==> src/rtl/ab_policy_monitor.sv <==
// A->B handshake policy monitor: flags B without A, repeated A and B timeout.
// Optional AB_MONITOR_EDIT_COUNT_EN adds enforcer edit counting (A/B_ctp_in, edit_count).
module ab_policy_monitor #(
  parameter int MAX_TICKS = 5,
  parameter int CNT_W     = 8
) (
  input  logic             clk,
  input  logic             reset_n,
  input  logic             A_ctp_final,
  input  logic             B_ctp_final,
`ifdef AB_MONITOR_EDIT_COUNT_EN
  input  logic             A_ctp_in,
  input  logic             B_ctp_in,
`endif
  input  logic             clear,
  output logic             violation,
  output logic [1:0]       viol_code,
  output logic             viol_sticky,
  output logic [CNT_W-1:0] viol_count,
`ifdef AB_MONITOR_EDIT_COUNT_EN
  output logic [CNT_W-1:0] edit_count,
`endif
  output logic [1:0]       state_out
);

  localparam int TICK_W = $clog2(MAX_TICKS + 1);
  localparam logic [TICK_W-1:0] TICK_LAST = TICK_W'(MAX_TICKS - 1);

  localparam logic [1:0] CODE_NONE     = 2'b00;
  localparam logic [1:0] CODE_B_NO_A   = 2'b01;
  localparam logic [1:0] CODE_A_REPEAT = 2'b10;
  localparam logic [1:0] CODE_TIMEOUT  = 2'b11;

  typedef enum logic [1:0] {
    IDLE   = 2'b00,
    WAIT_B = 2'b01
  } state_t;

  state_t              state_reg, state_next;
  logic [TICK_W-1:0]   tick_reg, tick_next;
  logic [1:0]          flag_code_next;
  logic                violation_reg;
  logic [1:0]          viol_code_reg;
  logic                viol_sticky_reg;
  logic [CNT_W-1:0]    viol_count_reg, viol_count_next, viol_count_base;

  always_comb begin
    state_next     = state_reg;
    tick_next      = tick_reg;
    flag_code_next = CODE_NONE;
    case (state_reg)
      IDLE: begin
        if (B_ctp_final) begin
          flag_code_next = CODE_B_NO_A;
        end else if (A_ctp_final) begin
          state_next = WAIT_B;
          tick_next  = '0;
        end
      end
      WAIT_B: begin
        if (B_ctp_final) begin
          state_next = IDLE;
          tick_next  = '0;
        end else if (A_ctp_final) begin
          flag_code_next = CODE_A_REPEAT;
          state_next     = IDLE;
          tick_next      = '0;
        end else if (tick_reg == TICK_LAST) begin
          flag_code_next = CODE_TIMEOUT;
          state_next     = IDLE;
          tick_next      = '0;
        end else begin
          tick_next = tick_reg + TICK_W'(1);
        end
      end
      default: begin
        state_next = IDLE;
        tick_next  = '0;
      end
    endcase
  end

  // A clear in the same cycle as a violation zeroes first, then counts the new event.
  always_comb begin
    viol_count_base = clear ? '0 : viol_count_reg;
    viol_count_next = viol_count_base;
    if (flag_code_next != CODE_NONE && viol_count_base != {CNT_W{1'b1}})
      viol_count_next = viol_count_base + CNT_W'(1);
  end

  always_ff @(posedge clk or negedge reset_n) begin
    if (!reset_n) begin
      state_reg       <= IDLE;
      tick_reg        <= '0;
      violation_reg   <= 1'b0;
      viol_code_reg   <= CODE_NONE;
      viol_sticky_reg <= 1'b0;
      viol_count_reg  <= '0;
    end else begin
      state_reg       <= state_next;
      tick_reg        <= tick_next;
      violation_reg   <= (flag_code_next != CODE_NONE);
      if (flag_code_next != CODE_NONE)
        viol_code_reg <= flag_code_next;
      else if (clear)
        viol_code_reg <= CODE_NONE;
      viol_sticky_reg <= (flag_code_next != CODE_NONE) | (viol_sticky_reg & ~clear);
      viol_count_reg  <= viol_count_next;
    end
  end

  assign violation   = violation_reg;
  assign viol_code   = viol_code_reg;
  assign viol_sticky = viol_sticky_reg;
  assign viol_count  = viol_count_reg;
  assign state_out   = state_reg;

`ifdef AB_MONITOR_EDIT_COUNT_EN
  logic [CNT_W-1:0] edit_count_reg, edit_count_next, edit_count_base;
  logic             edit_seen;

  always_comb begin
    edit_seen       = (A_ctp_in != A_ctp_final) || (B_ctp_in != B_ctp_final);
    edit_count_base = clear ? '0 : edit_count_reg;
    edit_count_next = edit_count_base;
    if (edit_seen && edit_count_base != {CNT_W{1'b1}})
      edit_count_next = edit_count_base + CNT_W'(1);
  end

  always_ff @(posedge clk or negedge reset_n) begin
    if (!reset_n)
      edit_count_reg <= '0;
    else
      edit_count_reg <= edit_count_next;
  end

  assign edit_count = edit_count_reg;
`endif

endmodule

==> config.mk <==
export PLATFORM = asap7
export DESIGN_NAME = ab_policy_monitor
export DESIGN_NICKNAME = d
export VERILOG_FILES = /design/src/rtl/ab_policy_monitor.sv
export SDC_FILE = /design/constraint.sdc
export NUM_CORES = 1
export LEC_CHECK = 0
export ABC_AREA = 1
export BUFFER_PORTS_ARGS = -buffer_cell BUFx2_ASAP7_75t_R
export CORE_MARGIN = 1.2
export CORE_UTILIZATION = 35
export CORNER = BC
export DETAILED_ROUTE_END_ITERATION = 7
export HOLD_SLACK_MARGIN = 6.0
export MAX_ROUTING_LAYER = M5
export SYNTH_ARGS = -nofsm -noshare
export SYNTH_HDL_FRONTEND = slang
export SYNTH_SLANG_ARGS = --single-unit
export TNS_END_PERCENT = 50
==> constraint.sdc <==
# times in ps, capacitances in fF
create_clock -name clk -period 325 [get_ports clk]
set_clock_uncertainty 20 [all_clocks]
set_input_delay 32.5 -clock clk [delete_from_list [all_inputs] [get_ports clk]]
set_output_delay 32.5 -clock clk [all_outputs]
set_load 5 [all_outputs]
## After elaboration in Yosys (flattened, before gate mapping)

Cells that the tools add are included.

- Input port bits: 5
- Flip-flop bits (word level): 17
- Output and inout port bits: 14
- Logic and storage cells: 44

- Add/sub/neg operators: 2
- Reductions and logical operators: 6
- Mux-type cells: 21
- Bitwise logic cells: 3
- Equal/unequal tests: 6

Operators with widths:

| operator | number |
|---|---|
| $mux 2 | 10 |
| $mux 8 | 2 |
| $mux 3 | 5 |
| $add 8x1->8 const B | 1 |
| $ne 8x8->1 const B | 1 |
| $pmux 2 s2 | 2 |
| $pmux 3 s2 | 1 |
| $ne 2x2->1 const B | 2 |
| $ne 4x4->1 const B | 1 |
| $reduce_bool 2->1 | 2 |
| $add 3x1->3 const B | 1 |
| $eq 3x3->1 const B | 1 |
| $reduce_and 3->1 | 1 |
| $eq 2x1->1 const B | 1 |
| $logic_not 2->1 | 1 |
| $reduce_and 2->1 | 1 |
| $and 1x1->1 | 1 |
| $logic_and 1x1->1 | 1 |
| $mux 1 | 1 |
| $not 1->1 | 1 |
| $or 1x1->1 | 1 |

## Depth between registers and ports, before layout

Gate-level depths: netlist of the first run.

- Depth after elaboration: 8
- Depth in mapped cells: 7
- Gate-level depth less buffers: 7

## Worst setup path before layout of the first run

No wires, ideal clock.

- Path kind: register to register
- Start: register viol_count_reg[2] (netlist: viol_count[2])
- End: register viol_count_reg[0] (netlist: viol_count[0])
- Required time: 289.6 ps
- Clock period less this slack: 187.2 ps
- Arrival: 151.7 ps
- Buffers on the path: 0
- Stages on the path, launching flop included: 6
- Slack: 137.8 ps
- Setup time: 15.4 ps
- Cell sequence: DFFASRHQNx1 -> INVx2 -> NAND3x2 -> NOR2x2 -> AOI21x1 -> XOR2x1

- Longest elaborated chain between the ends: 4

RTL lines:

| what | RTL line | text |
|---|---|---|
| from (decl) | 45 | `logic [CNT_W-1:0] viol_count_reg, viol_count_next, viol_count_base;` |
| from (signal assigned) | 108 | `viol_count_reg <= viol_count_next;` |
| $mux 8 | 85 | `viol_count_base = clear ? '0 : viol_count_reg;` |
| $ne 8x8->1 | 87 | `if (flag_code_next != CODE_NONE && viol_count_base != {CNT_W{1'b1}})` |
| $logic_and 1x1->1 | 87 |  |
| $mux 8 | 87 |  |
| named net viol_count_next[0] | 45 |  |

The timed path passes the listed nets, and every way through them passes these cells.
A chain may end at the register's enable or synchronous reset.

## Worst setup path after layout of the first run

- Start: register tick_reg[1]
- End: register viol_count_reg[5] (netlist: viol_count[5])

- Longest elaborated chain between the ends: 8

RTL lines:

| what | RTL line | text |
|---|---|---|
| from (decl) | 40 | `logic [TICK_W-1:0] tick_reg, tick_next;` |
| from (signal assigned) | 101 | `tick_reg <= tick_next;` |
| $eq 3x3->1 | 68 | `end else if (tick_reg == TICK_LAST) begin` |
| $mux 2 | 68 |  |
| $mux 2 | 64 | `end else if (A_ctp_final) begin` |
| $mux 2 | 61 | `if (B_ctp_final) begin` |
| $pmux 2 s2 | 51 | `case (state_reg)` |
| $reduce_bool 2->1 | 87 |  |
| $logic_and 1x1->1 | 87 |  |
| $mux 8 | 87 |  |
| named net viol_count_next[5] | 45 |  |

The timed path passes the listed nets, and every way through them passes these cells.

==> metrics.md, run 1 <==
| Metric | Value |
|---|---|
| Vias per inst | 4.97 |
| Crit Path Max Fanout | 10 |
| Synth area leaders | DFFASRHQNx1 (39%), NOR2x1 (9.5%), NAND2x1 (9.0%) |
| First-pass GRT wire length | approximately 450 um |
| Hpwl dp | around 200 um |
| R2R cell count | 6 |
| Avg Cell Area, Syn | 0.136 um2 |
| Min Tclk post-route | 221 ps |
| GPL Wtd Cong | about 0.48 |
| Setup Viol. Count Final | 0 |
| Synth unique cells | 25 |
| Synthesized area | between 15 and 20 um2 |
| Pwr dens | approximately 14,000 nW/um2 |
| RSZ-0062 raised after global routing | no |
| Post-Route WL | about 260 um |
| Post-Syn Instances | between 100 and 150 |
| Fill cells | roughly 240 |
| DRC | 0 |
| CP cell instances | NAND2x1, OAI21x1, AOI21x1, AOI21x1, NAND2x1, NAND2x1 |
| Final net count | roughly 160 |
| GRT Total Usage | roughly 5.6% |
| Hold Crit Class | input pin to asynchronous set/reset pin |
| Global Route M4 Usage | 0.617% |
| Tcrit/Tclk final | approximately two thirds |
| Die Ht | ~9.1 um |
| Worst-Margin Slew | around 84 ps |
| Via count | just under 1,000 |
| Vias in the first global route | about 1,000 |
| Multi-input logic area | 7.90 um2 |
| Final hold violation count | 0 |
| Slowest CP cell | DFFASRHQNx1 |
| Rel. slew slack | between 70% and 80% |
| Htree depth | 1 |
| CTS tree | built |
| Layout area overhead | 21.5% |
| TNS Setup | 0 ps |
| I/O Pins | 19 |
| Worst-Skew Late Latency | roughly 33 ps |
| P_leak | 0.00829 uW |
| Most frequent CP cell | NAND2x1 |
| Top Usage Layer GRT | M3 |
| GR Util M3 | 9.71% |
| CP bufs+invs | 0 |
| Critical path type | flip-flop to flip-flop |
| Full die area | just over 80 um2 |
| Port Buffers | 17 |
| Register area | around 6 um2 |
| Status | finished clean |
| Share of layout cells above drive strength 1 | roughly a quarter |
| Crit path depth | 6 |
| WL/cell | approximately 1.3 um |
| CTS Buf Count | 3 |
| M2 Resource Use GR | ~8.4% |
| Number of diodes | 0 |
| Setup Fix Bufs, Post-CTS | 0 |
| Worst Path Arrival | between 200 and 250 ps |
| Number of flip-flops in the largest register | 8 |
| Synth area leader | DFFASRHQNx1 |
| 1st-pass router iterations | 4 |
| Top cell type's share of synthesized area | between 30% and 40% |
| Non-Filler Instances | 198 |
| Top_reg_cell synth | DFFASRHQNx1 |
| Post-synth top cells | INVx1 (22), NOR2x1 (17), DFFASRHQNx1 (16), NAND2x1 (16), OAI21x1 (10) |
| FMAX | ~4500 MHz |
| DRT iter0 DRCs | 12 |
| Max Cap Viol | 0 |
| CTS hold repair buffers | 2 |
| Row count | 24 |
| Routed Antenna Nets | 0 |
| Delay-heaviest family, CP | compound AO/OA/AOI/OAI gates |
| Placed Cells | about 190 |
| Grt total ovfl | 0 |
| Yosys warns | 1 |
| Core area | around 43 um2 |
| Count leader, synth | INVx1 |
| Maximum VDD drop | between 0.002 and 0.0025 V |
| Critical path's largest stage delay | roughly 53 ps |
| Post-synthesis register bit count | 16 |
| Largest net degree at the start of global routing | 17 |
| Die width | 9.08 um |
| Clock sink count | 16 |
| Clock Tree Root | BUFx2 |
| Clk buf depth | 2 |
| Register clock-pin slew on the reported worst setup and hold paths | roughly 22 ps |
| Worst Setup End Kind | flip-flop |
| Sequential area share after synthesis | roughly two fifths |
| Startpoint Class | flip-flop |
| Final slew viol count | 0 |
| CTS resizes | 0 |
| Ys async rst share | between 90% and 100% |
| Worst EP required | 336 ps |
| Starting density of the core | a little over a third |
==> worst paths after layout <==
path	start	to	slack, ps
max in group asynchronous	reset_n	viol_count[6]$_DFF_PN0_	268
setup reg to reg	tick_reg[1]$_DFFE_PN0P_	viol_count[5]$_DFF_PN0_	104
min in group clk	B_ctp_final	viol_code[1]$_DFFE_PN0P_	7
setup / recovery	tick_reg[1]$_DFFE_PN0P_	viol_count[5]$_DFF_PN0_	104
hold / removal	reset_n	state_out[0]$_DFFE_PN0P_	6
hold reg to reg	viol_code[1]$_DFFE_PN0P_	viol_code[1]$_DFFE_PN0P_	18
==> worst register-to-register path, delay by kind of cell (launching register included) <==
family           cells  stage delay, ps
AND/OR/NAND/NOR      3              52
AO/OA/AOI/OAI        3              94
flip-flops           1              53
==> power by group <==
| part | leakage (uW) | total (uW) | switching, uW | internal (uW) |
|---|---|---|---|---|
| sequential | 0.00170 | 93.0 | 15.3 | 77.7 |
| clock | 0.000283 | 52.1 | 25.8 | 26.3 |
| combinational | 0.00631 | 125 | 82.7 | 41.9 |
| total | 0.00829 | 270 | 124 | 146 |
==> layer usage <==
metal / vias up / wire [um]
M5: 0 / 14
M6: 0 / 0
M3: 42 / 138
M1: 393 / -
M2: 530 / 93
M4: 19 / 13
M7: - / 0
==> per-stage QoR <==
step / setup WS (ps) / utilization (%) / hold WS, ps / cell area, um2 / total power (uW)
floorplan: 138 / - / -4.40 / 16.3 / 200
finish: 104 / 44.5 / 5.93 / 19.0 / 270
detailed placement: 104 / 43.2 / 18.6 / 18.4 / 220
CTS: 105 / 44.5 / 6.24 / 19.0 / 272
global route: 96.6 / 44.5 / 7.25 / 19.0 / 280
global placement: 106 / 43.2 / 18.1 / 18.4 / 219
==> placed cells by master (no fill, tap or decap) <==
| cell type | netlist | routed |
|---|---|---|
| BUFx2 | 1 | 22 |
| NAND2x1 | 16 | 16 |
| DFFASRHQNx1 | 16 | 16 |
| NOR2x2 | 2 | 2 |
| OAI21x1 | 10 | 10 |
| XOR2x2 | 2 | 2 |
| AO32x1 | 2 | 2 |
| TIELOx1 | 1 | 1 |
| AND2x2 | 2 | 2 |
| NOR3x2 | 2 | 2 |
| NOR3x1 | 2 | 2 |
| BUFx8 | 0 | 1 |
| XNOR2x2 | 2 | 2 |
| XOR2x1 | 1 | 1 |
| INVx2 | 1 | 1 |
| AO21x1 | 5 | 5 |
| INVx1 | 22 | 22 |
| AOI21x1 | 4 | 4 |
| INVx3 | 1 | 1 |
| NAND2x2 | 1 | 1 |
| NAND3x2 | 1 | 1 |
| OR2x2 | 1 | 1 |
| NOR2x1 | 17 | 17 |
| TIEHIx1 | 1 | 16 |
==> logic make-up after synthesis <==
kind of cell,after synthesis,synth area share (%)
AOI/OAI and AO/OA,21,14.7
buffers and inverters,27,10.1
DFF,16,38.8
xor gates and xnor gates,5,5.22
and+or+nand+nor,44,30.6
other,2,0.560
==> area by class of cell <==
type	count	share of cell area, %
flip-flops and latches	16	32.0
multi-input cells	70	41.6
clock buffers	4	2.07
repair buffers	19	7.30
well taps	48	7.37
tie cells	17	3.92
inverters	24	5.76
Power figures use the tool's default switching activity.
==> run 2, diff against run 1 <==
- clock period: 325 -> 180 ps (I/O delays scaled with it)
==> metrics.md, run 2 (synthesized netlist as in run 1, its figures left out) <==
| Metric | Value |
|---|---|
| Reg-to-Reg Start | tick_reg[1]$_DFFE_PN0P_ |
| Clock sink count | 16 |
| Largest net degree at the start of global routing | 17 |
| Top Metal Used | M5 |
| Grt total ovfl | 0 |
| Post-DP Area | 19.8 um2 |
| Pwr dens | ~25,000 nW/um2 |
| Placed Cells | slightly above 200 |
| Final Cell Area | roughly 22 um2 |
| CTS Buf Count | 3 |
| CTS tree | built |
| Max Cap Viol | 0 |
| Port Buffers | 17 |
| Setup Viol. Count Final | 0 |
| 1st-pass router iterations | 2 |
| Critical path type | flip-flop to flip-flop |
| Die Ht | roughly 9.1 um |
| Clock Tree Root | BUFx2 |
| Starting density of the core | around 37% |
| Critical path origin | tick_reg[1]$_DFFE_PN0P_ |
| Post-Route WL | roughly 270 um |
| Number of flip-flops in the largest register | 8 |
| Vias per inst | just under 5 |
| DRT iter0 DRCs | 11 |
| M3 Wirelength | 141 um |
| Routed M4 length | around 11 um |
| Non-Filler Instances | between 200 and 250 |
| Row count | 24 |
| Wl on M2 | approximately 100 um |
| Full die area | 82.5 um2 |
| Hold Crit Class | input pin to flip-flop |
| Fill cells | approximately 240 |
| Status | finished clean |
| Core area | between 40 and 50 um2 |
| Min Tclk post-route | 176 ps |
| Vias in the first global route | roughly 1,100 |
| Crit Path Max Fanout | 8 |
| WL/cell | 1.18 um |
| Worst-Margin Slew | around 55 ps |
| GPL Wtd Cong | around 0.48 |
| Final slew viol count | 0 |
| Register clock-pin slew on the reported worst setup and hold paths | between 20 and 25 ps |
| Final hold violation count | 0 |
| Number of diodes | 0 |
| FMAX | 5680 MHz |
| Worst Setup End Kind | flip-flop |
| Startpoint Class | flip-flop |
| I/O Pins | 19 |
| RSZ-0062 raised after global routing | yes |
| Worst-Skew Late Latency | 33 ps |
| Share of layout cells above drive strength 1 | ~39% |
| Layout area overhead | 39.4% |
| P_leak | around 0.011 uW |
| Hpwl dp | approximately 210 um |
| Final net count | around 190 |
| Tcrit/Tclk final | roughly 98% |
| GRT Total Usage | under 10% |
| Via count | between 1,000 and 1,500 |
| Worst Path Arrival | about 180 ps |
| Commonest non-fill, non-tap cell in the layout | BUFx2 |
| Rel. slew slack | 82.8% |
| Worst EP required | between 150 and 200 ps |
| First-pass GRT wire length | about 470 um |
| Clk buf depth | 2 |
| Die width | roughly 9.1 um |
| Commonest non-fill, non-tap cells in the layout | BUFx2 (30), INVx1 (21), BUFx3 (18) |
| Worst hold start | A_ctp_final |
| Routed Antenna Nets | 0 |
| Maximum VDD drop | between 0.003 and 0.004 V |
| Htree depth | 1 |
| DRC | 0 |
[run 2: cell types whose count changed in the layout (fill, tap and decap cells not counted), sizes merged]
cell | before | now
BUF | 23 | 52
[run 2: repair_timing]
item	4_1_cts	5_1_grt
setup buffers	1	5
hold buffers	10	0
pin swaps	0	6
endpoints found under the setup margin	6	6
endpoints found under the hold margin	22	0
resized for setup	0	4
[run 2: critical path: stages, from the launching register on]
cell         delay (ps)
DFFASRHQNx1          47
NAND2x1              14
OAI21x1              16
AOI21x1              18
BUFx6f               22
NOR2x2                9
OAI21x1               9
NAND2x1               8
[run 2: final timing paths]
kind	depth (start not counted)	to	slack, ps
min in group asynchronous	5	viol_sticky$_DFF_PN0_	14
hold / removal	5	state_out[0]$_DFFE_PN0P_	10
setup / recovery	7	viol_count[6]$_DFF_PN0_	4
hold reg to reg	2	viol_sticky$_DFF_PN0_	28
max in group asynchronous	5	tick_reg[1]$_DFFE_PN0P_	113
setup reg to reg	7	viol_count[6]$_DFF_PN0_	4
[run 2: routing by layer]
metal  track usage (%)  vias up
M7                   -        -
M6                   -        0
M5                2.14        0
M4               0.822       17
M3                9.43       37
M2                9.71      597
M1                   -      450
[run 2: where the power goes]
group | leakage [uW] | total [uW] | switching (uW) | internal (uW)
Combinational | 0.00928 | 284 | 165 | 119
Clock | 0.000283 | 92.7 | 45.2 | 47.5
Sequential | 0.00170 | 165 | 24.6 | 140
Total | 0.0113 | 542 | 235 | 307
[run 2: final cells by class]
| type | count | area, um2 | share of cell area, % |
|---|---|---|---|
| repair buffers | 48 | 3.98 | 18.3 |
| multi-input cells | 70 | 8.09 | 37.1 |
| clock buffers | 4 | 0.394 | 1.81 |
| tie cells | 17 | 0.744 | 3.41 |
| flip-flops and latches | 16 | 6.07 | 27.8 |
| inverters | 24 | 1.11 | 5.09 |
| well taps | 48 | 1.40 | 6.43 |
[run 2: stage by stage]
stage | utilization, % | worst slack [ps] | hold WS, ps | setup TNS [ps] | total power, uW
2_1_floorplan | - | -6.14 | -18.9 | -32.6 | 361
3_3_place_gp | 46.4 | 1.09 | 4.76 | 0 | 419
3_5_place_dp | 46.4 | -1.18 | 5.27 | -4.93 | 420
4_1_cts | 49.4 | 1.50 | 8.68 | 0 | 528
5_1_grt | 51.0 | -3.47 | 10.9 | -11.5 | 564
6_report | 51.0 | 3.96 | 9.60 | 0 | 542
==> run 3, diff against run 2 <==
- SETUP_SLACK_MARGIN: unset -> 40.0
==> metrics.md, run 3 (synthesized netlist as in run 1, its figures left out) <==
| Metric | Value |
|---|---|
| Most frequent CP cell | NAND2x1 |
| Worst EP required | between 150 and 200 ps |
| Status | finished clean |
| Worst-Skew Late Latency | between 30 and 40 ps |
| Number of diodes | 0 |
| Delay-heaviest family, CP | compound AO/OA/AOI/OAI gates |
| Crit Path Max Fanout | 4 |
| DRC | 0 |
| Critical path's largest stage delay | 47 ps |
| Tcrit/Tclk final | a little over nine tenths |
| CTS Buf Count | 3 |
| Commonest non-fill, non-tap cells in the layout | BUFx3 (32), NOR2x1 (16), DFFASRHQNx1 (16), TIEHIx1 (16) |
| M3 Wirelength | 159 um |
| CP cell instances | NAND2x1, OAI21x1, AOI21x1, AOI21x1, BUFx6f, NAND2x1, NAND2x1 |
| Min Tclk post-route | between 150 and 200 ps |
| Register clock-pin slew on the reported worst setup and hold paths | ~21 ps |
| Die width | 9.08 um |
| Slowest CP cell | DFFASRHQNx1 |
| Hpwl dp | between 200 and 250 um |
| Routed M4 length | roughly 15 um |
| Rel. slew slack | 83.5% |
| Largest net degree at the start of global routing | 17 |
| Grt total ovfl | 0 |
| GPL Wtd Cong | between 0.4 and 0.5 |
| CTS tree | built |
| DRT iter0 DRCs | 12 |
| Maximum VDD drop | between 0.004 and 0.005 V |
| Starting density of the core | 36.6% |
| WHS Path Cells | 5 |
| RSZ-0062 raised after global routing | yes |
| Final hold violation count | 0 |
| Number of flip-flops in the largest register | 8 |
| Full die area | 82.5 um2 |
| Core area | between 40 and 50 um2 |
| 1st-pass router iterations | 2 |
| Layout area overhead | 47.9% |
| First-pass GRT wire length | ~510 um |
| I/O Pins | 19 |
| Vias in the first global route | around 1,200 |
| Routed Antenna Nets | 0 |
| GRT Total Usage | under 10% |
| Place WS | -5.49 ps |
| Htree depth | 1 |
| Die Ht | 9.08 um |
| Fill cells | between 200 and 250 |
| Hold Crit Class | input pin to flip-flop |
| Post-DP Area | around 20 um2 |
| Setup Viol. Count Final | 0 |
| Vias per inst | roughly 5 |
| Final slew viol count | 0 |
| Final net count | about 190 |
| Via count | 1,131 |
| Final worst setup slack | ~4.2 ps |
| P_leak | ~0.013 uW |
| Worst Setup End Kind | flip-flop |
| Crit path depth | 7 |
| Final Cell Area | approximately 23 um2 |
| R2R cell count | 7 |
| Port Buffers | 17 |
| Post-Route WL | 292 um |
| Final core occ | 54.2% |
| Wl on M2 | ~100 um |
| CP bufs+invs | 1 |
| Clock Tree Root | BUFx2 |
| Commonest non-fill, non-tap cell in the layout | BUFx3 |
| Max Cap Viol | 0 |
| FMAX | ~5700 MHz |
| Share of layout cells above drive strength 1 | around 46% |
| Non-Filler Instances | approximately 230 |
| Pwr dens | 24,600 nW/um2 |
| Worst-Margin Slew | ~53 ps |
| Placed Cells | 206 |
| Row count | 24 |
| Startpoint Class | flip-flop |
| Critical path type | flip-flop to flip-flop |
| Clk buf depth | 2 |
| Worst Path Arrival | between 150 and 200 ps |
| WL/cell | roughly 1.3 um |
| Clock sink count | 16 |
run 3: report_power, final:
part	internal, uW	leakage, uW	switching, uW
sequential	141	0.00170	24.3
combinational	158	0.0115	182
clock	22.8	0.000130	41.1
run 3: final cells by class:
class                      instances  area [um2]  area share (%)
clock buffer                       3       0.219           0.946
tie                               17       0.744            3.22
timing repair buffer              54        5.13            22.2
tap                               48        1.40            6.05
multi-input combinational         70        8.35            36.1
sequential                        16        6.07            26.2
inverter                          24        1.21            5.23
run 3: timing repair:
item / 4_1_cts / 5_1_grt
resized for setup: 21 / 22
hold buffers: 8 / 0
pin swaps: 7 / 16
endpoints found under the hold margin: 21 / 0
endpoints found under the setup margin: 28 / 29
setup buffers: 12 / 3
run 3: through the flow:
stage,total power (uW),hold WS [ps],TNS [ps]
detailed placement,422,4.91,-29.7
finish,569,8.93,0
CTS,535,10.3,0
global placement,419,5.19,-15.1
global route,590,8.30,-3.32
floorplan,361,-18.9,-33.6
run 3: metal layers:
metal,global-route usage (%),share of wire [%],up-vias
M7,-,0,-
M6,-,0,0
M5,2.20,5.5,0
M4,0.719,5.1,16
M3,11.1,54,40
M2,9.39,34,614
M1,-,-,461
run 3: tightest hold or removal path, delay by kind of cell:
family	cells	cell delay, ps
buffers and inverters	3	31
AO/OA/AOI/OAI	2	26
run 3: worst paths after layout:
| path | start | endpoint | slack (ps) |
|---|---|---|---|
| min reg2reg | viol_code[1]$_DFFE_PN0P_ | viol_code[1]$_DFFE_PN0P_ | 20 |
| max in group asynchronous | reset_n | viol_count[4]$_DFF_PN0_ | 111 |
| min | A_ctp_final | state_out[0]$_DFFE_PN0P_ | 9 |
| max | tick_reg[0]$_DFFE_PN0P_ | viol_count[2]$_DFF_PN0_ | 4 |
| max reg2reg | tick_reg[0]$_DFFE_PN0P_ | viol_count[2]$_DFF_PN0_ | 4 |
| min in group asynchronous | reset_n | viol_code[0]$_DFFE_PN0P_ | 15 |
